Note: the PDK is modified. The flow below ran on ASAP7 with modified .lib files, in which the cells' delays, pin capacitances and power were randomly rescaled. The results are therefore not those of the original ASAP7. The other PDK files (.lef, .gds, wire RC) are unchanged.

## config.mk

```make
export PLATFORM = asap7
export DESIGN_NAME = fifo_wr_arbiter_flat
export DESIGN_NICKNAME = d
export VERILOG_FILES = /design/src/rtl/fifo_wr_arbiter_pkg.sv /design/src/rtl/fifo_wr_arbiter_if.sv /design/src/rtl/fifo_wr_arbiter_rr_pick.sv /design/src/rtl/fifo_wr_arbiter.sv /design/src/flat_wrapper.sv
export SDC_FILE = /design/constraint.sdc
export NUM_CORES = 1
export LEC_CHECK = 0
export BUFFER_PORTS_ARGS = -buffer_cell BUFx4_ASAP7_75t_R
export CORE_MARGIN = 2
export CORE_UTILIZATION = 28
export CORNER = TC
export CTS_CLUSTER_SIZE = 10
export DETAILED_ROUTE_END_ITERATION = 12
export PLACE_DENSITY_LB_ADDON = 0.12
export SLEW_MARGIN = 30
export SYNTH_ARGS = -nofsm -noshare
export SYNTH_HDL_FRONTEND = slang
export SYNTH_SLANG_ARGS = --single-unit
export TC_NLDM_LIB_FILES = /design/modified/asap7sc7p5t_AO_RVT_TT_nldm_211120.lib /design/modified/asap7sc7p5t_INVBUF_RVT_TT_nldm_220122.lib /design/modified/asap7sc7p5t_OA_RVT_TT_nldm_211120.lib /design/modified/asap7sc7p5t_SIMPLE_RVT_TT_nldm_211120.lib /design/modified/asap7sc7p5t_SEQ_RVT_TT_nldm_220123.lib
```

## constraint.sdc

```tcl
# times in ps, capacitances in fF
create_clock -name wclk -period 760 [get_ports wclk]
set_input_delay 76 -clock wclk [delete_from_list [all_inputs] [get_ports wclk]]
set_output_delay 76 -clock wclk [all_outputs]
set_load 0.5 [all_outputs]
```

## src/rtl/fifo_wr_arbiter_pkg.sv

```systemverilog
// Shared types and helpers for the FIFO write-port arbiter:
// state encoding, index-width helper and saturating increment.
package fifo_wr_arb_pkg;

  typedef enum logic [0:0] {
    ST_IDLE  = 1'b0,
    ST_BURST = 1'b1
  } state_t;

  function automatic int idx_width(input int n);
    return (n > 1) ? $clog2(n) : 1;
  endfunction

  function automatic logic [63:0] sat_inc(input logic [63:0] value, input logic [63:0] limit);
    logic [63:0] result;
    if (value >= limit) begin
      result = value;
    end else begin
      result = value + 64'd1;
    end
    return result;
  endfunction

endpackage

```

## src/rtl/fifo_wr_arbiter_if.sv

```systemverilog
// Requester streams plus FIFO write port and status of the write-port arbiter.
// master = requesters/FIFO side, slave = arbiter side.
interface fifo_wr_arbiter_if #(
  parameter int NUM_REQ    = 4,
  parameter int DATA_WIDTH = 8,
  parameter int CNT_WIDTH  = 16
);
  logic [NUM_REQ-1:0]            req_valid;
  logic [NUM_REQ*DATA_WIDTH-1:0] req_data;
  logic [NUM_REQ-1:0]            req_ready;
  logic                          full;
  logic                          winc;
  logic [DATA_WIDTH-1:0]         wdata;
  logic [NUM_REQ-1:0]            grant;
  logic                          busy;
  logic [CNT_WIDTH-1:0]          stall_cnt;

  modport master (
    output req_valid, req_data, full,
    input  req_ready, winc, wdata, grant, busy, stall_cnt
  );

  modport slave (
    input  req_valid, req_data, full,
    output req_ready, winc, wdata, grant, busy, stall_cnt
  );
endinterface

```

## src/rtl/fifo_wr_arbiter_rr_pick.sv

```systemverilog
// Rotating-priority picker: first set bit of valid at or above ptr, wrapping
// modulo NUM_REQ.
module rr_pick
  import fifo_wr_arb_pkg::*;
#(
  parameter int NUM_REQ = 4,
  parameter int IW      = idx_width(NUM_REQ)
) (
  input  logic [NUM_REQ-1:0] valid,
  input  logic [IW-1:0]      ptr,
  output logic               found,
  output logic [IW-1:0]      idx
);

  // Scan from the farthest offset down so the nearest valid index wins.
  always_comb begin
    logic [IW:0]   sum;
    logic [IW-1:0] j;
    found = 1'b0;
    idx   = '0;
    sum   = '0;
    j     = '0;
    for (int k = NUM_REQ - 1; k >= 0; k--) begin
      sum   = {1'b0, ptr} + (IW+1)'(k);
      j     = (sum >= (IW+1)'(NUM_REQ)) ? IW'(sum - (IW+1)'(NUM_REQ)) : IW'(sum);
      found = found | valid[j];
      idx   = valid[j] ? j : idx;
    end
  end

endmodule

```

## src/rtl/fifo_wr_arbiter.sv

```systemverilog
// Round-robin arbiter sharing the async-FIFO write port among NUM_REQ streams.
// Define FIFO_WR_ARB_BURST_EN to hold a grant for up to MAX_BURST transfers.
module fifo_wr_arbiter
  import fifo_wr_arb_pkg::*;
#(
  parameter int NUM_REQ    = 4,
  parameter int DATA_WIDTH = 8,
  parameter int MAX_BURST  = 4,
  parameter int CNT_WIDTH  = 16
) (
  input logic               wclk,
  input logic               rst,
  fifo_wr_arbiter_if.slave  bus
);

  localparam int IW = idx_width(NUM_REQ);
  localparam logic [CNT_WIDTH-1:0] CNT_MAX = '1;

  state_t               state;
  logic [NUM_REQ-1:0]   cur_grant;
  logic [IW-1:0]        owner;
  logic [IW-1:0]        rr_ptr;
  logic                 busy_flag;
  logic [CNT_WIDTH-1:0] stall_count;

  logic                 found;
  logic [IW-1:0]        pick_idx;
  logic [NUM_REQ-1:0]   pick_onehot;
  logic                 in_burst;
  logic                 owner_valid;
  logic                 winc_now;
  logic                 last_beat;
  logic                 release_now;
  logic                 stall_now;
  logic [IW-1:0]        next_ptr;
  logic [DATA_WIDTH-1:0] wdata_mux;

  rr_pick #(.NUM_REQ(NUM_REQ), .IW(IW)) u_pick (
    .valid (bus.req_valid),
    .ptr   (rr_ptr),
    .found (found),
    .idx   (pick_idx)
  );

  // One-hot form of the picked index for the grant register.
  always_comb begin
    pick_onehot = '0;
    for (int i = 0; i < NUM_REQ; i++) begin
      pick_onehot[i] = (pick_idx == IW'(i));
    end
  end

  // Data mux driven by the one-hot grant; zero while no owner is held.
  always_comb begin
    wdata_mux = '0;
    for (int i = 0; i < NUM_REQ; i++) begin
      wdata_mux = wdata_mux | ({DATA_WIDTH{cur_grant[i]}} & bus.req_data[i*DATA_WIDTH +: DATA_WIDTH]);
    end
  end

  // A word seen while reset is asserted is neither acknowledged nor written.
  assign in_burst    = (state == ST_BURST);
  assign owner_valid = |(bus.req_valid & cur_grant);
  assign winc_now    = in_burst & owner_valid & ~bus.full & ~rst;
  assign stall_now   = in_burst & owner_valid & bus.full;
  assign release_now = in_burst & ((winc_now & last_beat) | ~owner_valid);
  assign next_ptr    = (owner == IW'(NUM_REQ - 1)) ? '0 : owner + IW'(1);

`ifdef FIFO_WR_ARB_BURST_EN
  localparam int BW = idx_width(MAX_BURST);
  logic [BW-1:0] beat_cnt;

  assign last_beat = (beat_cnt == BW'(MAX_BURST - 1));

  // Transfers completed within the current grant.
  always_ff @(posedge wclk) begin
    if (rst) begin
      beat_cnt <= '0;
    end else if (release_now) begin
      beat_cnt <= '0;
    end else if (winc_now) begin
      beat_cnt <= beat_cnt + BW'(1);
    end else begin
      beat_cnt <= beat_cnt;
    end
  end
`else
  assign last_beat = 1'b1;
`endif

  // Arbitration FSM, grant/pointer registers and stall counter.
  always_ff @(posedge wclk) begin
    if (rst) begin
      state       <= ST_IDLE;
      cur_grant   <= '0;
      owner       <= '0;
      rr_ptr      <= '0;
      busy_flag   <= 1'b0;
      stall_count <= '0;
    end else begin
      case (state)
        ST_IDLE: begin
          if (found) begin
            state     <= ST_BURST;
            cur_grant <= pick_onehot;
            owner     <= pick_idx;
            busy_flag <= 1'b1;
          end
        end
        ST_BURST: begin
          if (release_now) begin
            state     <= ST_IDLE;
            cur_grant <= '0;
            busy_flag <= 1'b0;
            rr_ptr    <= next_ptr;
          end
        end
        default: begin
          state     <= ST_IDLE;
          cur_grant <= '0;
          busy_flag <= 1'b0;
        end
      endcase
      if (stall_now) begin
        stall_count <= CNT_WIDTH'(sat_inc(64'(stall_count), 64'(CNT_MAX)));
      end
    end
  end

  assign bus.req_ready = (in_burst & ~bus.full & ~rst) ? cur_grant : '0;
  assign bus.winc      = winc_now;
  assign bus.wdata     = wdata_mux;
  assign bus.grant     = cur_grant;
  assign bus.busy      = busy_flag;
  assign bus.stall_cnt = stall_count;

endmodule

```

## src/flat_wrapper.sv

```systemverilog
// flat-port wrapper written by rule: the top's interface ports become plain ports
module fifo_wr_arbiter_flat import fifo_wr_arb_pkg::*;
#(
  parameter int NUM_REQ    = 4,
  parameter int DATA_WIDTH = 8,
  parameter int MAX_BURST  = 4,
  parameter int CNT_WIDTH  = 16
)
  (wclk, rst, bus_req_valid, bus_req_data, bus_full, bus_req_ready, bus_winc, bus_wdata, bus_grant, bus_busy, bus_stall_cnt);
  fifo_wr_arbiter_if #(.NUM_REQ(NUM_REQ), .DATA_WIDTH(DATA_WIDTH), .CNT_WIDTH(CNT_WIDTH)) bus_i ();
  input logic wclk;
  input logic rst;
  input wire logic [$bits(bus_i.req_valid)-1:0] bus_req_valid;
  input wire logic [$bits(bus_i.req_data)-1:0] bus_req_data;
  input wire logic [$bits(bus_i.full)-1:0] bus_full;
  output wire logic [$bits(bus_i.req_ready)-1:0] bus_req_ready;
  output wire logic [$bits(bus_i.winc)-1:0] bus_winc;
  output wire logic [$bits(bus_i.wdata)-1:0] bus_wdata;
  output wire logic [$bits(bus_i.grant)-1:0] bus_grant;
  output wire logic [$bits(bus_i.busy)-1:0] bus_busy;
  output wire logic [$bits(bus_i.stall_cnt)-1:0] bus_stall_cnt;
  assign bus_i.req_valid = bus_req_valid;
  assign bus_i.req_data = bus_req_data;
  assign bus_i.full = bus_full;
  assign bus_req_ready = bus_i.req_ready;
  assign bus_winc = bus_i.winc;
  assign bus_wdata = bus_i.wdata;
  assign bus_grant = bus_i.grant;
  assign bus_busy = bus_i.busy;
  assign bus_stall_cnt = bus_i.stall_cnt;
  fifo_wr_arbiter #(.NUM_REQ(NUM_REQ), .DATA_WIDTH(DATA_WIDTH), .MAX_BURST(MAX_BURST), .CNT_WIDTH(CNT_WIDTH)) u_core (.wclk(wclk), .rst(rst), .bus(bus_i));
endmodule
```

## asap7_excerpts/config.mk

```make
# From asap7/config.mk (excerpt)
# The design's config.mk overrides what is set with ?=.
export DONT_USE_CELLS          = *x1p*_ASAP7* *xp*_ASAP7*
export DONT_USE_CELLS          += SDF* ICG*
export MIN_ROUTING_LAYER       ?= M2
export MIN_CLK_ROUTING_LAYER   ?= M4
export MAX_ROUTING_LAYER       ?= M7
```

## asap7_excerpts/tech.lef

```lef
# From asap7/lef/asap7_tech_1x_201209.lef (excerpt)
LAYER M1
  TYPE ROUTING ;
  DIRECTION VERTICAL ;
  PITCH 0.036 ;
  WIDTH 0.018 ;
END M1
LAYER M2
  TYPE ROUTING ;
  DIRECTION HORIZONTAL ;
  WIDTH 0.018 ;
  PITCH 0.045 0.036 ;
END M2
LAYER M3
  TYPE ROUTING ;
  DIRECTION VERTICAL ;
  PITCH 0.036 ;
  WIDTH 0.018 ;
END M3
LAYER M4
  TYPE ROUTING ;
  DIRECTION HORIZONTAL ;
  PITCH 0.048 ;
  WIDTH 0.024 ;
END M4
LAYER M5
  TYPE ROUTING ;
  DIRECTION VERTICAL ;
  PITCH 0.048 ;
  WIDTH 0.024 ;
END M5
LAYER M6
  TYPE ROUTING ;
  DIRECTION HORIZONTAL ;
  PITCH 0.064 ;
  WIDTH 0.032 ;
END M6
LAYER M7
  TYPE ROUTING ;
  DIRECTION VERTICAL ;
  PITCH 0.064 ;
  WIDTH 0.032 ;
  TYPE ROUTING ;
  DIRECTION VERTICAL ;
END M7
# From asap7/lef/asap7sc7p5t_28_R_1x_220121a.lef (excerpt)
SITE asap7sc7p5t
  CLASS CORE ;
  SIZE 0.054 BY 0.270 ;
END asap7sc7p5t
```

## asap7_excerpts/setRC.tcl

```tcl
# From asap7/setRC.tcl (excerpt)
# Resistance in kohm and capacitance in fF, per um of wire. Final timing uses extracted values instead.
set_layer_rc -layer M2 -resistance 4.62311E-02 -capacitance 1.84542E-01
set_layer_rc -layer M3 -resistance 3.63251E-02 -capacitance 1.53955E-01
set_layer_rc -layer M4 -resistance 2.03083E-02 -capacitance 1.89434E-01
set_layer_rc -layer M5 -resistance 1.93005E-02 -capacitance 1.71593E-01
set_layer_rc -layer M6 -resistance 1.18619E-02 -capacitance 1.76146E-01
set_layer_rc -layer M7 -resistance 1.25311E-02 -capacitance 1.47030E-01
set_wire_rc -signal -resistance 3.23151E-02 -capacitance 1.73323E-01
set_wire_rc -clock -resistance 5.13971E-02 -capacitance 1.44549E-01
```

## asap7_excerpts/modified/cells.lib

```liberty
/* Modified .lib (not the original ASAP7 values) */
/* Excerpt of the modified library that the flow read. Cells: for some kinds of gate, the type with
   the most total area after synthesis (run 1). It also covers part of the worst setup path after
   layout (run 1). Some of that path's arcs have their delay table, with only the index points near
   the path's slews and loads. Where several tables fit an arc's edges, the slowest sets its delay;
   tables that set no delay on this path are left out. Further tables are examples, with their first
   few index points only. Units and nominal conditions, the same in each file, are given once.
   Everything else is left out. */
/* /design/modified/asap7sc7p5t_AO_RVT_TT_nldm_211120.lib (modified) */
library (asap7sc7p5t_AO_RVT_TT_nldm_211120) {
  delay_model : table_lookup;
  capacitive_load_unit (1,ff);
  leakage_power_unit : "1pW";
  time_unit : "1ps";
  voltage_unit : "1V";
  nom_voltage : 0.7;
  lu_table_template (delay_template_7x7_x1) {
    variable_1 : input_net_transition;
    variable_2 : total_output_net_capacitance;
  }
  power_lut_template (power_template_7x7_x1) {
    variable_1 : input_transition_time;
    variable_2 : total_output_net_capacitance;
  }
  cell (AO21x1_ASAP7_75t_R) {
    area : 0.08748;
    pin (Y) {
      direction : output;
      function : "(A1 * A2) + (B)";
      max_capacitance : 46.08;
      timing () {
        related_pin : "A2";
        timing_sense : positive_unate;
        timing_type : combinational;
        cell_fall (delay_template_7x7_x1) {
          index_1 ("160, 320");
          index_2 ("0.72, 1.44");
          values ( \
            "72.7061, 78.3847", \
            "94.2446, 100.722" \
          );
        }
      }
    }
    pin (A1) {
      direction : input;
      capacitance : 0.517103;
      rise_capacitance : 0.517103;
      fall_capacitance : 0.509155;
    }
    pin (A2) {
      direction : input;
      capacitance : 0.530119;
      rise_capacitance : 0.530119;
      fall_capacitance : 0.529737;
    }
    pin (B) {
      direction : input;
      capacitance : 0.530785;
      rise_capacitance : 0.524994;
      fall_capacitance : 0.530785;
    }
  }
  cell (AO221x1_ASAP7_75t_R) {
    area : 0.1458;
    leakage_power () {
      value : 45.2673;
    }
    pin (Y) {
      direction : output;
      function : "(A1 * A2) + (B1 * B2) + (C)";
      max_capacitance : 46.08;
      internal_power () {
        related_pin : "C";
        when : "(!A1 * !A2 * !B1 * !B2)";
        rise_power (power_template_7x7_x1) {
          index_1 ("5, 10, 20");
          index_2 ("0.72, 1.44");
          values ( \
            "0.104966, 0.109186", \
            "0.102444, 0.106483", \
            "0.0975384, 0.100406" \
          );
        }
      }
    }
    pin (A1) {
      direction : input;
      capacitance : 0.438876;
      rise_capacitance : 0.432377;
      fall_capacitance : 0.438876;
    }
    pin (A2) {
      direction : input;
      capacitance : 0.406974;
      rise_capacitance : 0.404915;
      fall_capacitance : 0.406974;
    }
    pin (B1) {
      direction : input;
      capacitance : 0.481587;
      rise_capacitance : 0.48141;
      fall_capacitance : 0.481587;
    }
    pin (B2) {
      direction : input;
      capacitance : 0.451007;
      rise_capacitance : 0.451007;
      fall_capacitance : 0.445847;
    }
    pin (C) {
      direction : input;
      capacitance : 0.447942;
      rise_capacitance : 0.441984;
      fall_capacitance : 0.447942;
    }
  }
  cell (AOI21x1_ASAP7_75t_R) {
    area : 0.11664;
    pin (Y) {
      direction : output;
      function : "(!A1 * !B) + (!A2 * !B)";
      max_capacitance : 23.04;
      timing () {
        related_pin : "B";
        timing_sense : negative_unate;
        timing_type : combinational;
        when : "(A1 * !A2)";
        cell_rise (delay_template_7x7_x1) {
          index_1 ("20, 40");
          index_2 ("0.36, 0.72, 1.44");
          values ( \
            "21.3157, 24.2554, 29.2147", \
            "27.4453, 31.2471, 37.9664" \
          );
        }
      }
    }
    pin (A1) {
      direction : input;
      capacitance : 1.03464;
      rise_capacitance : 1.02191;
      fall_capacitance : 1.03464;
    }
    pin (A2) {
      direction : input;
      capacitance : 0.895859;
      rise_capacitance : 0.895859;
      fall_capacitance : 0.895092;
    }
    pin (B) {
      direction : input;
      capacitance : 1.05496;
      rise_capacitance : 1.05496;
      fall_capacitance : 1.05313;
    }
  }
  cell (AOI221x1_ASAP7_75t_R) {
    area : 0.20412;
    pin (Y) {
      direction : output;
      function : "(!A1 * !B1 * !C) + (!A1 * !B2 * !C) + (!A2 * !B1 * !C) + (!A2 * !B2 * !C)";
      max_capacitance : 46.08;
      timing () {
        related_pin : "B1";
        timing_sense : negative_unate;
        timing_type : combinational;
        when : "(A1 * !A2 * B2 * !C)";
        cell_fall (delay_template_7x7_x1) {
          index_1 ("20, 40, 80, 160");
          index_2 ("5.76, 11.52");
          values ( \
            "76.3283, 129.847", \
            "87.4078, 140.447", \
            "109.45, 162.58", \
            "145.427, 207.517" \
          );
        }
      }
    }
    pin (A1) {
      direction : input;
      capacitance : 0.820518;
      rise_capacitance : 0.80498;
      fall_capacitance : 0.820518;
    }
    pin (A2) {
      direction : input;
      capacitance : 0.77698;
      rise_capacitance : 0.768912;
      fall_capacitance : 0.77698;
    }
    pin (B1) {
      direction : input;
      capacitance : 0.820223;
      rise_capacitance : 0.808652;
      fall_capacitance : 0.820223;
    }
    pin (B2) {
      direction : input;
      capacitance : 0.782228;
      rise_capacitance : 0.776457;
      fall_capacitance : 0.782228;
    }
    pin (C) {
      direction : input;
      capacitance : 0.808406;
      rise_capacitance : 0.808406;
      fall_capacitance : 0.807722;
    }
  }
}
/* /design/modified/asap7sc7p5t_INVBUF_RVT_TT_nldm_220122.lib (modified) */
library (asap7sc7p5t_INVBUF_RVT_TT_nldm_211120) {
  lu_table_template (delay_template_7x7_x1) {
    variable_1 : input_net_transition;
    variable_2 : total_output_net_capacitance;
  }
  power_lut_template (power_template_7x7_x1) {
    variable_1 : input_transition_time;
    variable_2 : total_output_net_capacitance;
  }
  cell (BUFx2_ASAP7_75t_R) {
    area : 0.0729;
    leakage_power () {
      value : 47.7491;
    }
    pin (Y) {
      direction : output;
      function : "A";
      max_capacitance : 92.16;
      timing () {
        related_pin : "A";
        timing_sense : positive_unate;
        timing_type : combinational;
        cell_rise (delay_template_7x7_x1) {
          index_1 ("5, 10");
          index_2 ("1.44, 2.88");
          values ( \
            "24.5089, 29.3074", \
            "27.0816, 31.7793" \
          );
        }
      }
    }
    pin (A) {
      direction : input;
      capacitance : 0.390024;
      rise_capacitance : 0.390024;
      fall_capacitance : 0.389988;
    }
  }
  cell (INVx1_ASAP7_75t_R) {
    area : 0.04374;
    leakage_power () {
      value : 17.9056;
    }
    pin (Y) {
      direction : output;
      function : "!A";
      max_capacitance : 46.08;
      timing () {
        related_pin : "A";
        timing_sense : negative_unate;
        timing_type : combinational;
        cell_rise (delay_template_7x7_x1) {
          index_1 ("5, 10");
          index_2 ("0.72, 1.44, 2.88");
          values ( \
            "6.90715, 9.84125, 15.5755", \
            "8.69936, 11.6159, 17.3129" \
          );
        }
      }
      internal_power () {
        related_pin : "A";
        rise_power (power_template_7x7_x1) {
          index_1 ("5, 10, 20");
          index_2 ("0.72, 1.44");
          values ( \
            "0.179932, 0.18464", \
            "0.172031, 0.176472", \
            "0.16926, 0.172068" \
          );
        }
      }
    }
    pin (A) {
      direction : input;
      capacitance : 0.452547;
      rise_capacitance : 0.452547;
      fall_capacitance : 0.452342;
    }
  }
}
/* /design/modified/asap7sc7p5t_OA_RVT_TT_nldm_211120.lib (modified) */
library (asap7sc7p5t_OA_RVT_TT_nldm_211120) {
  lu_table_template (delay_template_7x7_x1) {
    variable_1 : input_net_transition;
    variable_2 : total_output_net_capacitance;
  }
  cell (OA211x2_ASAP7_75t_R) {
    area : 0.11664;
    leakage_power () {
      value : 76.0541;
    }
    pin (Y) {
      direction : output;
      function : "(A1 * B * C) + (A2 * B * C)";
      max_capacitance : 92.16;
      timing () {
        related_pin : "A1";
        timing_sense : positive_unate;
        timing_type : combinational;
        cell_rise (delay_template_7x7_x1) {
          index_1 ("5, 10");
          index_2 ("1.44, 2.88, 5.76");
          values ( \
            "35.1664, 40.763, 50.107", \
            "37.0499, 42.6535, 51.9865" \
          );
        }
      }
    }
    pin (A1) {
      direction : input;
      capacitance : 0.512497;
      rise_capacitance : 0.507279;
      fall_capacitance : 0.512497;
    }
    pin (A2) {
      direction : input;
      capacitance : 0.542753;
      rise_capacitance : 0.542484;
      fall_capacitance : 0.542753;
    }
    pin (B) {
      direction : input;
      capacitance : 0.413503;
      rise_capacitance : 0.413503;
      fall_capacitance : 0.406926;
    }
    pin (C) {
      direction : input;
      capacitance : 0.424677;
      rise_capacitance : 0.424677;
      fall_capacitance : 0.415649;
    }
  }
}
/* /design/modified/asap7sc7p5t_SIMPLE_RVT_TT_nldm_211120.lib (modified) */
library (asap7sc7p5t_SIMPLE_RVT_TT_nldm_211120) {
  lu_table_template (delay_template_7x7_x1) {
    variable_1 : input_net_transition;
    variable_2 : total_output_net_capacitance;
  }
  cell (AND3x1_ASAP7_75t_R) {
    area : 0.08748;
    leakage_power () {
      value : 38.2888;
    }
    pin (Y) {
      direction : output;
      function : "(A * B * C)";
      max_capacitance : 46.08;
      timing () {
        related_pin : "A";
        timing_sense : positive_unate;
        timing_type : combinational;
        cell_rise (delay_template_7x7_x1) {
          index_1 ("5, 10");
          index_2 ("0.72, 1.44");
          values ( \
            "25.6267, 30.0522", \
            "27.1428, 31.6236" \
          );
        }
      }
    }
    pin (A) {
      direction : input;
      capacitance : 0.548472;
      rise_capacitance : 0.547865;
      fall_capacitance : 0.548472;
    }
    pin (B) {
      direction : input;
      capacitance : 0.514304;
      rise_capacitance : 0.514304;
      fall_capacitance : 0.503224;
    }
    pin (C) {
      direction : input;
      capacitance : 0.51363;
      rise_capacitance : 0.51363;
      fall_capacitance : 0.501528;
    }
  }
  cell (NAND2x1_ASAP7_75t_R) {
    area : 0.08748;
    leakage_power () {
      value : 39.2313;
    }
    pin (Y) {
      direction : output;
      function : "(!A) + (!B)";
      max_capacitance : 46.08;
      timing () {
        related_pin : "A";
        timing_sense : negative_unate;
        timing_type : combinational;
        cell_rise (delay_template_7x7_x1) {
          index_1 ("5, 10");
          index_2 ("0.72, 1.44, 2.88");
          values ( \
            "15.7732, 20.2788, 29.0667", \
            "18.3806, 23.0341, 31.7926" \
          );
        }
      }
    }
    pin (A) {
      direction : input;
      capacitance : 0.980281;
      rise_capacitance : 0.980281;
      fall_capacitance : 0.944431;
    }
    pin (B) {
      direction : input;
      capacitance : 0.980428;
      rise_capacitance : 0.978955;
      fall_capacitance : 0.980428;
    }
  }
  cell (NOR2x1_ASAP7_75t_R) {
    area : 0.08748;
    leakage_power () {
      value : 35.287;
    }
    pin (Y) {
      direction : output;
      function : "(!A * !B)";
      max_capacitance : 46.08;
      timing () {
        related_pin : "A";
        timing_sense : negative_unate;
        timing_type : combinational;
        cell_rise (delay_template_7x7_x1) {
          index_1 ("40, 80, 160, 320");
          index_2 ("2.88, 5.76");
          values ( \
            "35.0092, 50.0539", \
            "44.119, 61.8973", \
            "55.9636, 79.0053", \
            "70.7133, 101.78" \
          );
        }
      }
    }
    pin (A) {
      direction : input;
      capacitance : 0.971319;
      rise_capacitance : 0.934831;
      fall_capacitance : 0.971319;
    }
    pin (B) {
      direction : input;
      capacitance : 0.986665;
      rise_capacitance : 0.986665;
      fall_capacitance : 0.984269;
    }
  }
  cell (OR3x1_ASAP7_75t_R) {
    area : 0.08748;
    leakage_power () {
      value : 34.5753;
    }
    pin (Y) {
      direction : output;
      function : "(A) + (B) + (C)";
      max_capacitance : 46.08;
    }
    pin (A) {
      direction : input;
      capacitance : 0.508698;
      rise_capacitance : 0.508698;
      fall_capacitance : 0.506894;
    }
    pin (B) {
      direction : input;
      capacitance : 0.475633;
      rise_capacitance : 0.465899;
      fall_capacitance : 0.475633;
    }
    pin (C) {
      direction : input;
      capacitance : 0.475879;
      rise_capacitance : 0.465237;
      fall_capacitance : 0.475879;
    }
  }
  cell (OR5x1_ASAP7_75t_R) {
    area : 0.11664;
    pin (Y) {
      direction : output;
      function : "(A) + (B) + (C) + (D) + (E)";
      max_capacitance : 46.08;
      timing () {
        related_pin : "D";
        timing_sense : positive_unate;
        timing_type : combinational;
        cell_fall (delay_template_7x7_x1) {
          index_1 ("40, 80, 160");
          index_2 ("2.88, 5.76, 11.52, 23.04");
          values ( \
            "97.3166, 115.58, 147.244, 205.986", \
            "106.163, 124.631, 156.378, 215.193", \
            "118.832, 137.781, 170.119, 229.608" \
          );
        }
      }
    }
    pin (A) {
      direction : input;
      capacitance : 0.444328;
      rise_capacitance : 0.444328;
      fall_capacitance : 0.443155;
    }
    pin (B) {
      direction : input;
      capacitance : 0.403914;
      rise_capacitance : 0.394014;
      fall_capacitance : 0.403914;
    }
    pin (C) {
      direction : input;
      capacitance : 0.402485;
      rise_capacitance : 0.392302;
      fall_capacitance : 0.402485;
    }
    pin (D) {
      direction : input;
      capacitance : 0.403027;
      rise_capacitance : 0.393055;
      fall_capacitance : 0.403027;
    }
    pin (E) {
      direction : input;
      capacitance : 0.435112;
      rise_capacitance : 0.424418;
      fall_capacitance : 0.435112;
    }
  }
  cell (XNOR2x2_ASAP7_75t_R) {
    area : 0.16038;
    leakage_power () {
      value : 139.557;
    }
    pin (Y) {
      direction : output;
      function : "(A * B) + (!A * !B)";
      max_capacitance : 92.16;
      timing () {
        related_pin : "A";
        timing_sense : positive_unate;
        timing_type : combinational;
        when : "B";
        cell_rise (delay_template_7x7_x1) {
          index_1 ("5, 10, 20");
          index_2 ("1.44, 2.88, 5.76");
          values ( \
            "28.6004, 33.4272, 41.7162", \
            "30.1084, 34.9345, 43.2252", \
            "33.0446, 37.8547, 46.1146" \
          );
        }
      }
    }
    pin (A) {
      direction : input;
      capacitance : 0.894843;
      rise_capacitance : 0.890922;
      fall_capacitance : 0.894843;
    }
    pin (B) {
      direction : input;
      capacitance : 0.86512;
      rise_capacitance : 0.86512;
      fall_capacitance : 0.768908;
    }
  }
}
/* /design/modified/asap7sc7p5t_SEQ_RVT_TT_nldm_220123.lib (modified) */
library (asap7sc7p5t_SEQ_RVT_TT_nldm_220123) {
  lu_table_template (delay_template_7x7) {
    variable_1 : input_net_transition;
    variable_2 : total_output_net_capacitance;
  }
  power_lut_template (passive_power_template_7x1) {
    variable_1 : input_transition_time;
  }
  cell (DFFHQNx1_ASAP7_75t_R) {
    area : 0.2916;
    leakage_power () {
      value : 153.924;
    }
    pin (QN) {
      direction : output;
      function : "IQN";
      max_capacitance : 46.08;
      timing () {
        related_pin : "CLK";
        timing_sense : non_unate;
        timing_type : rising_edge;
        cell_fall (delay_template_7x7) {
          index_1 ("20, 40, 80, 160");
          index_2 ("2.88, 5.76");
          values ( \
            "88.2569, 105.41", \
            "96.0233, 113.179", \
            "106.706, 123.873", \
            "121.1, 138.268" \
          );
        }
      }
    }
    pin (CLK) {
      direction : input;
      capacitance : 0.403526;
      rise_capacitance : 0.403297;
      fall_capacitance : 0.403526;
      internal_power () {
        when : "(!D * !QN)";
        fall_power (passive_power_template_7x1) {
          index_1 ("5, 10, 20");
          values ( \
            "1.02717, 1.02102, 1.01047" \
          );
        }
      }
    }
    pin (D) {
      direction : input;
      capacitance : 0.474999;
      rise_capacitance : 0.474999;
      fall_capacitance : 0.47235;
    }
    ff (IQN,IQNN) {
      clocked_on : "CLK";
      next_state : "!D";
    }
  }
}
```

Results with the modified .lib:
# Word-level counts from Yosys, hierarchy flattened

Cells that the tools add are included.

Logic and storage cells: 87
Flip-flop bits (word level): 26

Reduce and logical (&&, ||, !) cells: 6
Add/sub/neg operators: 9
Bitwise gates (word level): 24
Equality and inequality tests: 6
$lt $le $gt $ge: 9
Mux-type cells: 27

Operators by type and width:

| cell                                                                                 | count |
|---|---|
| 8-bit bitwise AND                                                                    | 4 |
| 8-bit bitwise OR                                                                     | 3 |
| 2-bit two-way mux                                                                    | 9 |
| 16-bit by 1-bit adder with 16-bit output (second input constant)                     | 1 |
| 16-bit greater-or-equal comparator (second input constant)                           | 1 |
| 2-bit by 3-bit < comparator with 1-bit output (second input constant)                | 4 |
| 4-bit two-way mux                                                                    | 3 |
| 3-bit greater-or-equal comparator (second input constant)                            | 3 |
| 1-bit binary-select mux with 2-bit select                                            | 4 |
| 1-bit two-way mux                                                                    | 8 |
| 4-bit case mux with 2 select lines                                                   | 1 |
| 2-bit AND reduction                                                                  | 4 |
| 2-bit by 1-bit subtractor with 2-bit output (second input constant)                  | 4 |
| 1-bit bitwise AND                                                                    | 7 |
| 2-bit by 2-bit adder with 3-bit output (second input constant)                       | 2 |
| 2-bit equality test (second input constant)                                          | 3 |
| 1-bit inverter                                                                       | 5 |
| 4-bit bitwise AND                                                                    | 1 |
| 1-bit bitwise OR                                                                     | 4 |
| 1-bit case mux with 2 select lines                                                   | 2 |
| 4-bit OR reduction                                                                   | 1 |
| 2-bit by 1-bit adder with 3-bit output (second input constant)                       | 1 |
| 2-bit by 3-bit greater-or-equal comparator with 1-bit output (second input constant) | 1 |
| 2-bit by 1-bit adder with 2-bit output (second input constant)                       | 1 |
| 4 further kinds                                                                      | 4 |

# Longest topological paths before layout

Gate-level depths: netlist (run 1).

Depth after elaboration: 12
Mapped depth: 8

# Hierarchy

A second synthesis (run 1) with hierarchy kept.

Cell total of the unflattened synthesis: 202
Area, all modules: 25.092 µm²

By module, submodules not included:

| module          | seq. area each (µm²) | area an instance (µm²) | times used | cells an instance |
|---|---|---|---|---|
| fifo_wr_arbiter | 7.582                | 23.634                 | 1          | 187 |
| rr_pick         | 0.000                | 1.458                  | 1          | 15 |

# Worst setup path before layout (run 1)

OpenSTA, ideal clock, no wires.

Path kind: register to register
From: register u_core.stall_count[3] (netlist: u_core.bus.stall_cnt[3])
To: register u_core.stall_count[8] (netlist: u_core.bus.stall_cnt[8])
Cell stages (with the launch flop): 9
Arrival time: 402.2 ps
Library setup time: 28.4 ps
Buffers on the path: 3
Clock period less this slack: 430.6 ps
Slack: 329.4 ps
Required time: 731.6 ps
Cells stage by stage: DFFHQNx1 OR5x1 BUFx6f NOR2x1 AO221x1 BUFx3 BUFx6f OR3x1 AND3x1

Word-level cells in the longest chain between the ends: 3

RTL lines:

| item                               | line                      | text |
|---|---|---|
| start, declared                    | fifo_wr_arbiter.sv:24     | `logic [CNT_WIDTH-1:0] stall_count;` |
| start signal, assigned             | fifo_wr_arbiter.sv:125    | `stall_count <= CNT_WIDTH'(sat_inc(64'(stall_count), 64'(CNT_MAX)));` |
| 16-bit greater-or-equal comparator | fifo_wr_arbiter_pkg.sv:16 | `if (value >= limit) begin` |
| 1-bit inverter (no line)           | n/a                       |  |
| 2-bit AND reduction (no line)      | n/a                       |  |

Parallel ways exist; a longest one is shown, timed or not.
A chain may end at the register's enable or synchronous reset.

# Final worst setup path (run 1)

From: register u_core.stall_count[3] (netlist: u_core.bus.stall_cnt[3])
To: register u_core.stall_count[7] (netlist: u_core.bus.stall_cnt[7])

The elaborated chain is that of the path after synthesis.

# Cells and area after synthesis (run 1), for the excerpt's cell types

Instances and area:

| cell                          | count | area of all instances (µm²) |
|---|---|---|
| DFFHQNx1                      | 26    | 7.582 |
| AO221x1                       | 9     | 1.312 |
| INVx1                         | 27    | 1.181 |
| OA211x2                       | 10    | 1.166 |
| OR3x1                         | 13    | 1.137 |
| BUFx2                         | 13    | 0.948 |
| AND3x1                        | 10    | 0.875 |
| AOI21x1                       | 7     | 0.816 |
| AO21x1                        | 9     | 0.787 |
| NAND2x1                       | 9     | 0.787 |
| NOR2x1                        | 9     | 0.787 |
| AOI221x1                      | 1     | 0.204 |
| XNOR2x2                       | 1     | 0.160 |
| OR5x1                         | 1     | 0.117 |
| types not in the excerpt (15) | 50    | 6.036 |
| total                         | 195   | 23.897 |

# Cell delays on the worst setup path of the routed design (run 1)

With extracted wires. A load is pins plus wire; the timer also models wire resistance, so a delay can differ from the table's value at that load.

Path kind: register to register
Clock arrival at the launching flip-flop: 68.9 ps

Arcs:

| cell     | pins    | edges      | input wire delay (ps) | input transition (ps) | fanout | output load (fF) | arc delay (ps) | output arrival (ps) |
|---|---|---|---|---|---|---|---|---|
| DFFHQNx1 | CLK->QN | rise->fall | 0.0                   | 56.6                  | 4      | 3.16             | 102.0          | 170.8 |
| OR5x1    | D->Y    | fall->fall | 0.3                   | 51.6                  | 7      | 5.90             | 118.7          | 289.8 |
| NOR2x1   | A->Y    | fall->rise | 0.7                   | 81.8                  | 5      | 3.17             | 46.1           | 336.6 |
| AOI221x1 | B1->Y   | rise->fall | 0.3                   | 55.0                  | 8      | 6.47             | 101.5          | 438.3 |
| AO21x1   | A2->Y   | fall->fall | 1.1                   | 167.7                 | 1      | 1.19             | 77.4           | 516.9 |
| AOI21x1  | B->Y    | fall->rise | 0.1                   | 27.0                  | 1      | 0.55             | 25.1           | 542.2 |

Arrival time: 542.2 ps
Required time: 809.5 ps
Slack: 267.4 ps

Results with the modified .lib:
==> results of run 1 <==
critical path, stage by stage (launching register included):
cell,delay (ps)
DFFHQNx1_ASAP7_75t_R,102
OR5x1_ASAP7_75t_R,119
NOR2x1_ASAP7_75t_R,46
AOI221x1_ASAP7_75t_R,101
AO21x1_ASAP7_75t_R,77
AOI21x1_ASAP7_75t_R,25
power groups by stage:
stage	Clock, mW	Sequential, mW	Combinational, mW
2_1_floorplan	0	0.0809	0.0211
3_3_place_gp	0	0.0816	0.0338
3_5_place_dp	0	0.0816	0.0337
4_1_cts	0.0172	0.0782	0.0338
5_1_grt	0.0182	0.0784	0.0355
6_report	0.0165	0.0782	0.0337
layer usage:
metal  part of all wire, %  global-route usage, %
M7                       0                      0
M3                      42                   7.55
M6                       0                      0
M4                     7.9                   2.07
M5                      12                   2.80
M2                      38                   9.06
per-stage QoR:
stage          util [%]  setup slack (ps)
2_1_floorplan         -               329
3_3_place_gp       38.9               244
3_5_place_dp       38.9               236
4_1_cts            39.3               227
5_1_grt            39.6               246
6_report           39.6               267
state kept, by name (all words and copies together), names as in the netlist:
register	count
u_core.bus.stall_cnt	16
u_core.bus.grant	4
u_core.owner	2
u_core.rr_ptr	2
u_core.bus.busy	1
u_core.in_burst	1
placed cells by master (no fill, tap or decap), drive strengths merged:
cell,instances
AND2,3
AND3,10
AND5,1
AO21,9
AO22,10
AO221,9
AOI21,7
AOI211,2
AOI22,2
AOI221,1
BUF,77
DFFHQN,26
INV,28
NAND2,9
NOR2,9
NOR3,2
OA21,9
OA211,10
OA31,1
OAI21,7
OR2,3
OR3,13
OR4,6
OR5,1
XNOR2,1
XOR2,1
area by class of cell:
class	instances	area (µm²)
flip-flops and latches	26	7.58
repair buffers	74	7.61
fillers	446	49.4
inverters	27	1.18
clock inverters	1	0.0583
multi-input cells	126	13.8
well taps	66	1.92
clock buffers	3	0.219
logic make-up after synthesis:
family,Yosys count,share of synthesized area (%)
simple gates,57,22.1
xor+xnor,2,1.34
compound gates,67,34.3
buf+inv,43,10.5
flops,26,31.7
path summary, 6_finish.rpt:
path	to	slack (ps)
setup / recovery	u_core.bus.stall_cnt[7]$_SDFFE_PP0P_	267
hold / removal	u_core.in_burst$_SDFF_PP0_	31
setup reg to reg	u_core.bus.stall_cnt[7]$_SDFFE_PP0P_	267
hold reg to reg	u_core.bus.stall_cnt[4]$_SDFFE_PP0P_	81
==> results.py, run 1 <==
metrics = {
    "place": {
        "detailed_place_hpwl_um": 517,
        "port_buffers": 72,
        "postPlaceCellArea_um2": 31.8,
        "routabilityCongestion": 0.516,
        "dp.cells": 317,
    },
    "route": {
        "postRouteAntennaNets": 0,
        "wl_m2_um": 249,
        "via_count": 2011,
        "detail_route.vias_per_cell": 6.23,
        "drt-pass1-iter-count": 2,
        "number_of_drc_markers_after_the_initial_detailed_route_iteration": 53,
        "detail_route.wirelength_um": 649,
        "drt-wirelength-per-cell_um": 2.01,
        "m3WireLength_um": 271,
        "drc": 0,
        "dr_wl_m4_um": 51,
    },
    "yosys": {
        "postSynth.topFlopCell": "DFFHQNx1_ASAP7_75t_R",
        "postSynthNetCount": 234,
        "synth.yosys.seq_area_share_pct": 31.7,
        "yosys.cell_count.top_type": "INVx1_ASAP7_75t_R",
        "synth_top_cell_area_share_pct": 31.7,
        "postSynth.asyncResetShare_pct": 0,
        "ys_seq_elements": 26,
        "synth.cell_area_um2": 23.9,
        "synthDistinctLibCells": 29,
        "netlist_top_cells_area": "DFFHQNx1_ASAP7_75t_R 32%, AO221x1_ASAP7_75t_R 5.5%, AO22x1_ASAP7_75t_R 5.5%",
        "synth_top_cell_by_area": "DFFHQNx1_ASAP7_75t_R",
        "netlist_instances": 195,
        "leading_cell_types_by_count_after_synthesis": "27 x INVx1_ASAP7_75t_R, 26 x DFFHQNx1_ASAP7_75t_R, 13 x BUFx2_ASAP7_75t_R, 13 x OR3x1_ASAP7_75t_R",
        "post_synth.cell_area_avg_um2": 0.123,
        "synth_warnings": 1,
    },
    "floorplanning": {
        "floorplan.core_area_um2": 81.8,
        "area_of_the_die_um2": 175,
        "initial_utilization_pct": 29.2,
        "design.portCount": 73,
        "die_y_um": 13.2,
        "rows": 33,
        "die_width_um": 13.2,
    },
    "sta": {
        "timing.max_slew.rel_slack_pct": 47.6,
        "fmax_mhz": 2030,
        "rsz0062_at_grt": "false",
        "clock_skew_ps": 6.49,
        "hold_ws_ps": 31.1,
        "timing.final.crit_period_ps": 493,
        "tightest_slew_ps": 168,
        "setup-violations-final": 0,
        "final-max-slew-violation-count": 0,
        "post-route-period-util_pct": 64.8,
        "fin_setup_tns_ps": 0,
        "timing.final.hold_violations": 0,
    },
    "critical_path": {
        "capturing_element_type_of_the_critical_path": "flip-flop",
        "startpoint_type": "flip-flop",
        "worstPathArrival_ps": 542,
        "startpoint_of_the_worst_setup_timing_path": "u_core.bus.stall_cnt[3]$_SDFFE_PP0P_",
        "timing.setup.critical_path_class": "flip-flop to flip-flop",
        "r2r.worst_path.cells": 5,
        "worstReg2RegStart": "u_core.bus.stall_cnt[3]$_SDFFE_PP0P_",
        "critical_path.max_fanout": 8,
        "required_ps": 810,
    },
    "layout": {
        "fin_nets": 297,
        "area_of_all_placed_cells_without_fillers_um2": 32.4,
        "drive_gt1_share_pct": 41.6,
        "final_cells": 323,
        "insertedDiodeCount": 0,
        "area_growth_syn_to_layout_pct": 35.5,
    },
    "power": {
        "power.combinational.fraction_pct": 26.3,
        "clkPwrFrac_pct": 12.8,
        "sw_frac_of_total_pct": 18.3,
        "total_switching_power_mw": 0.0235,
        "power.density_mw_per_mm2": 3960,
        "power_mw": 0.128,
        "share_seq_of_total_power_pct": 60.9,
        "total_leakage_power_nw": 13.4,
        "internal-power_mw": 0.105,
        "vdd_ir_drop_max_uv": 1240,
    },
    "cts": {
        "cts_num_sinks": 26,
        "cts_root_buffer": "BUFx2_ASAP7_75t_R",
        "post_cts_hold_buffer_count": 0,
        "cts-root-to-sink-buffers": 2,
        "clock_latency_ps": 70,
        "ctsHtreeMaxLevel": 1,
        "clkSlewWorstSetupHoldPaths_ps": 57,
        "cts_resized": 0,
        "post-cts-setup-buffer-count": 0,
        "numCtsBuffers": 3,
        "tritoncts": "built",
    },
    "hold_path": {
        "hold_start": "rst",
        "timing.hold.worst_path_depth": 2,
        "worst_hold_path_type": "primary input to flip-flop",
    },
    "job": {
        "max_cap_viol": 0,
    },
    "global_route": {
        "grt_max_degree": 22,
        "grt_pass1_vias": 1857,
        "overflow_after_grt": 0,
        "grt_pass1_wl_um": 983,
        "track_usage_pct": 4.34,
    },
    "outcome": {
        "status": "finished, final reports clean",
    },
}
Note: power is estimated with default switching activity, not from simulation.
==> inputs of run 2 (changes only) <==
- clock period: 760 -> 490 ps (I/O delays scaled with it)
Results with the modified .lib:
==> run 2 against run 1 <==
  * Critical path depth is the same
  * Cell area grew 0.77%
  * Critical path type unchanged
  * Critical endpoint unchanged
  * Routed wire length grew 0.62%
  * Setup slack lost 240 ps
  * Utilization grew 0.30 points
==> results.py, run 2 (same netlist as run 1, synthesis figures left out) <==
metrics = {
    "critical_path": {
        "cp.buffers_inverters": 0,
        "cpPeakStageDelay_ps": 101,
        "timing.setup.critical_path_class": "flip-flop to flip-flop",
        "capturing_element_type_of_the_critical_path": "flip-flop",
        "startpoint_type": "flip-flop",
        "worst_path_max_delay_cell": "OR5x1_ASAP7_75t_R",
        "critical_path.max_fanout": 8,
        "worstPathArrival_ps": 510,
        "required_ps": 541,
        "kind_of_cell_adding_the_most_delay_to_the_critical_path": "compound AO/OA/AOI/OAI gates",
        "worstPathCellList": "OR5x1, NOR2x1, AOI221x1, AO21x1, AOI21x1",
        "setup.reg_to_reg.worst_slack_ps": 31,
    },
    "floorplanning": {
        "design.portCount": 73,
        "floorplan.core_area_um2": 81.8,
        "rows": 33,
        "die_y_um": 13.2,
        "area_of_the_die_um2": 175,
        "die_width_um": 13.2,
        "initial_utilization_pct": 29.2,
    },
    "route": {
        "drc": 0,
        "number_of_drc_markers_after_the_initial_detailed_route_iteration": 50,
        "via_count": 1988,
        "drt-wirelength-per-cell_um": 2.01,
        "detail_route.wirelength_um": 653,
        "postRouteAntennaNets": 0,
        "detail_route.vias_per_cell": 6.12,
        "drt-pass1-iter-count": 3,
        "m3WireLength_um": 279,
        "dr_wl_m4_um": 39,
        "wl_m2_um": 251,
    },
    "power": {
        "total_switching_power_mw": 0.0365,
        "share_seq_of_total_power_pct": 60.7,
        "clkPwrFrac_pct": 12.8,
        "internal-power_mw": 0.163,
        "power.density_mw_per_mm2": 6120,
        "sw_frac_of_total_pct": 18.3,
        "total_leakage_power_nw": 13.6,
        "power.combinational.fraction_pct": 26.5,
        "vdd_ir_drop_max_uv": 1410,
    },
    "global_route": {
        "grt_pass1_wl_mm": 1.00,
        "use_m3_pct": 7.66,
        "globalRoutem4Util_pct": 1.76,
        "overflow_after_grt": 0,
        "grt_pass1_vias": 1962,
        "track_usage_pct": 4.39,
        "grt_max_degree": 22,
        "grt_util_m2_pct": 9.08,
        "grt.busiest_layer": "M2",
    },
    "place": {
        "detailed_place_hpwl_um": 531,
        "dp.cells": 320,
        "port_buffers": 72,
        "routabilityCongestion": 0.515,
        "postPlaceCellArea_um2": 32.3,
    },
    "layout": {
        "area_of_all_placed_cells_without_fillers_um2": 32.6,
        "multi_input_area_um2": 13.8,
        "fin_nets": 299,
        "number_of_fill_cells_in_the_layout": 448,
        "drive_gt1_share_pct": 42.1,
        "mostFrequentLayoutCell": "BUFx4_ASAP7_75t_R",
        "final_cells": 325,
        "insertedDiodeCount": 0,
        "largest_register_ffs": 16,
        "area_growth_syn_to_layout_pct": 36.5,
        "layout_common_cells": "72 x BUFx4_ASAP7_75t_R, 27 x INVx1_ASAP7_75t_R, 26 x DFFHQNx1_ASAP7_75t_R, 13 x OR3x1_ASAP7_75t_R",
        "seq_area_um2": 7.58,
    },
    "sta": {
        "timing.final.crit_period_ps": 459,
        "timing.final.hold_violations": 0,
        "post-route-period-util_pct": 93.8,
        "timing.max_slew.rel_slack_pct": 49.0,
        "rsz0062_at_grt": "false",
        "clock_skew_ps": 5.58,
        "tightest_slew_ps": 163,
        "setup-violations-final": 0,
        "fmax_mhz": 2180,
        "final-max-slew-violation-count": 0,
        "hold_ws_ps": 27.8,
        "fin_setup_tns_ps": 0,
    },
    "cts": {
        "numCtsBuffers": 3,
        "cts_root_buffer": "BUFx2_ASAP7_75t_R",
        "clkSlewWorstSetupHoldPaths_ps": 56,
        "post-cts-setup-buffer-count": 0,
        "tritoncts": "built",
        "cts-root-to-sink-buffers": 2,
        "cts_num_sinks": 26,
        "clock_latency_ps": 70,
        "ctsHtreeMaxLevel": 1,
    },
    "hold_path": {
        "worst_hold_path_type": "primary input to flip-flop",
    },
    "job": {
        "max_cap_viol": 0,
    },
    "outcome": {
        "status": "finished, final reports clean",
    },
}
run 2: worst paths after layout:
kind | from | to | cells past startpoint
worst max-delay path | u_core.bus.stall_cnt[3]$_SDFFE_PP0P_ | u_core.bus.stall_cnt[7]$_SDFFE_PP0P_ | 5
worst min register to register | u_core.bus.stall_cnt[7]$_SDFFE_PP0P_ | u_core.bus.stall_cnt[7]$_SDFFE_PP0P_ | 1
worst max register to register | u_core.bus.stall_cnt[3]$_SDFFE_PP0P_ | u_core.bus.stall_cnt[7]$_SDFFE_PP0P_ | 5
worst min-delay path | rst | u_core.in_burst$_SDFF_PP0_ | 3
run 2: layout make-up:
class	count	area share, %
clock buffers	3	0.670
clock inverters	1	0.179
inverters	27	3.62
multi-input cells	126	42.3
flip-flops and latches	26	23.2
well taps	66	5.90
repair buffers	76	24.1
run 2: what timing repair did:
item / in CTS / in global routing
hold endpoints to repair: 0 / 1
gates resized for setup: 0 / 0
hold buffers: 0 / 1
run 2: power by group through the flow:
stage	Clock (mW)	Sequential (mW)	Combinational, mW
finish	0.0257	0.121	0.0529
global route	0.0282	0.122	0.0557
CTS	0.0266	0.121	0.0534
detailed placement	0	0.127	0.0533
global placement	0	0.127	0.0533
floorplan	0	0.125	0.0328
run 2: tightest hold or removal path: cells and delay by family:
| kind | cells | cell delay (ps) |
|---|---|---|
| AOI/OAI and AO/OA | 1 | 17 |
| buffers and inverters | 2 | 59 |
run 2: stage by stage:
step	power (mW)	util [%]	worst slack, ps
3_5_place_dp	0.180	39.5	32.2
2_1_floorplan	0.158	-	59.4
4_1_cts	0.201	39.8	23.3
6_report	0.200	39.9	30.6
3_3_place_gp	0.180	39.5	41.1
5_1_grt	0.206	39.9	11.3
run 2: layer usage:
metal	up-vias	share of wire [%]
M7	-	0
M6	0	0
M4	64	6.0
M1	824	-
M5	0	13
M2	1016	38
M3	84	43
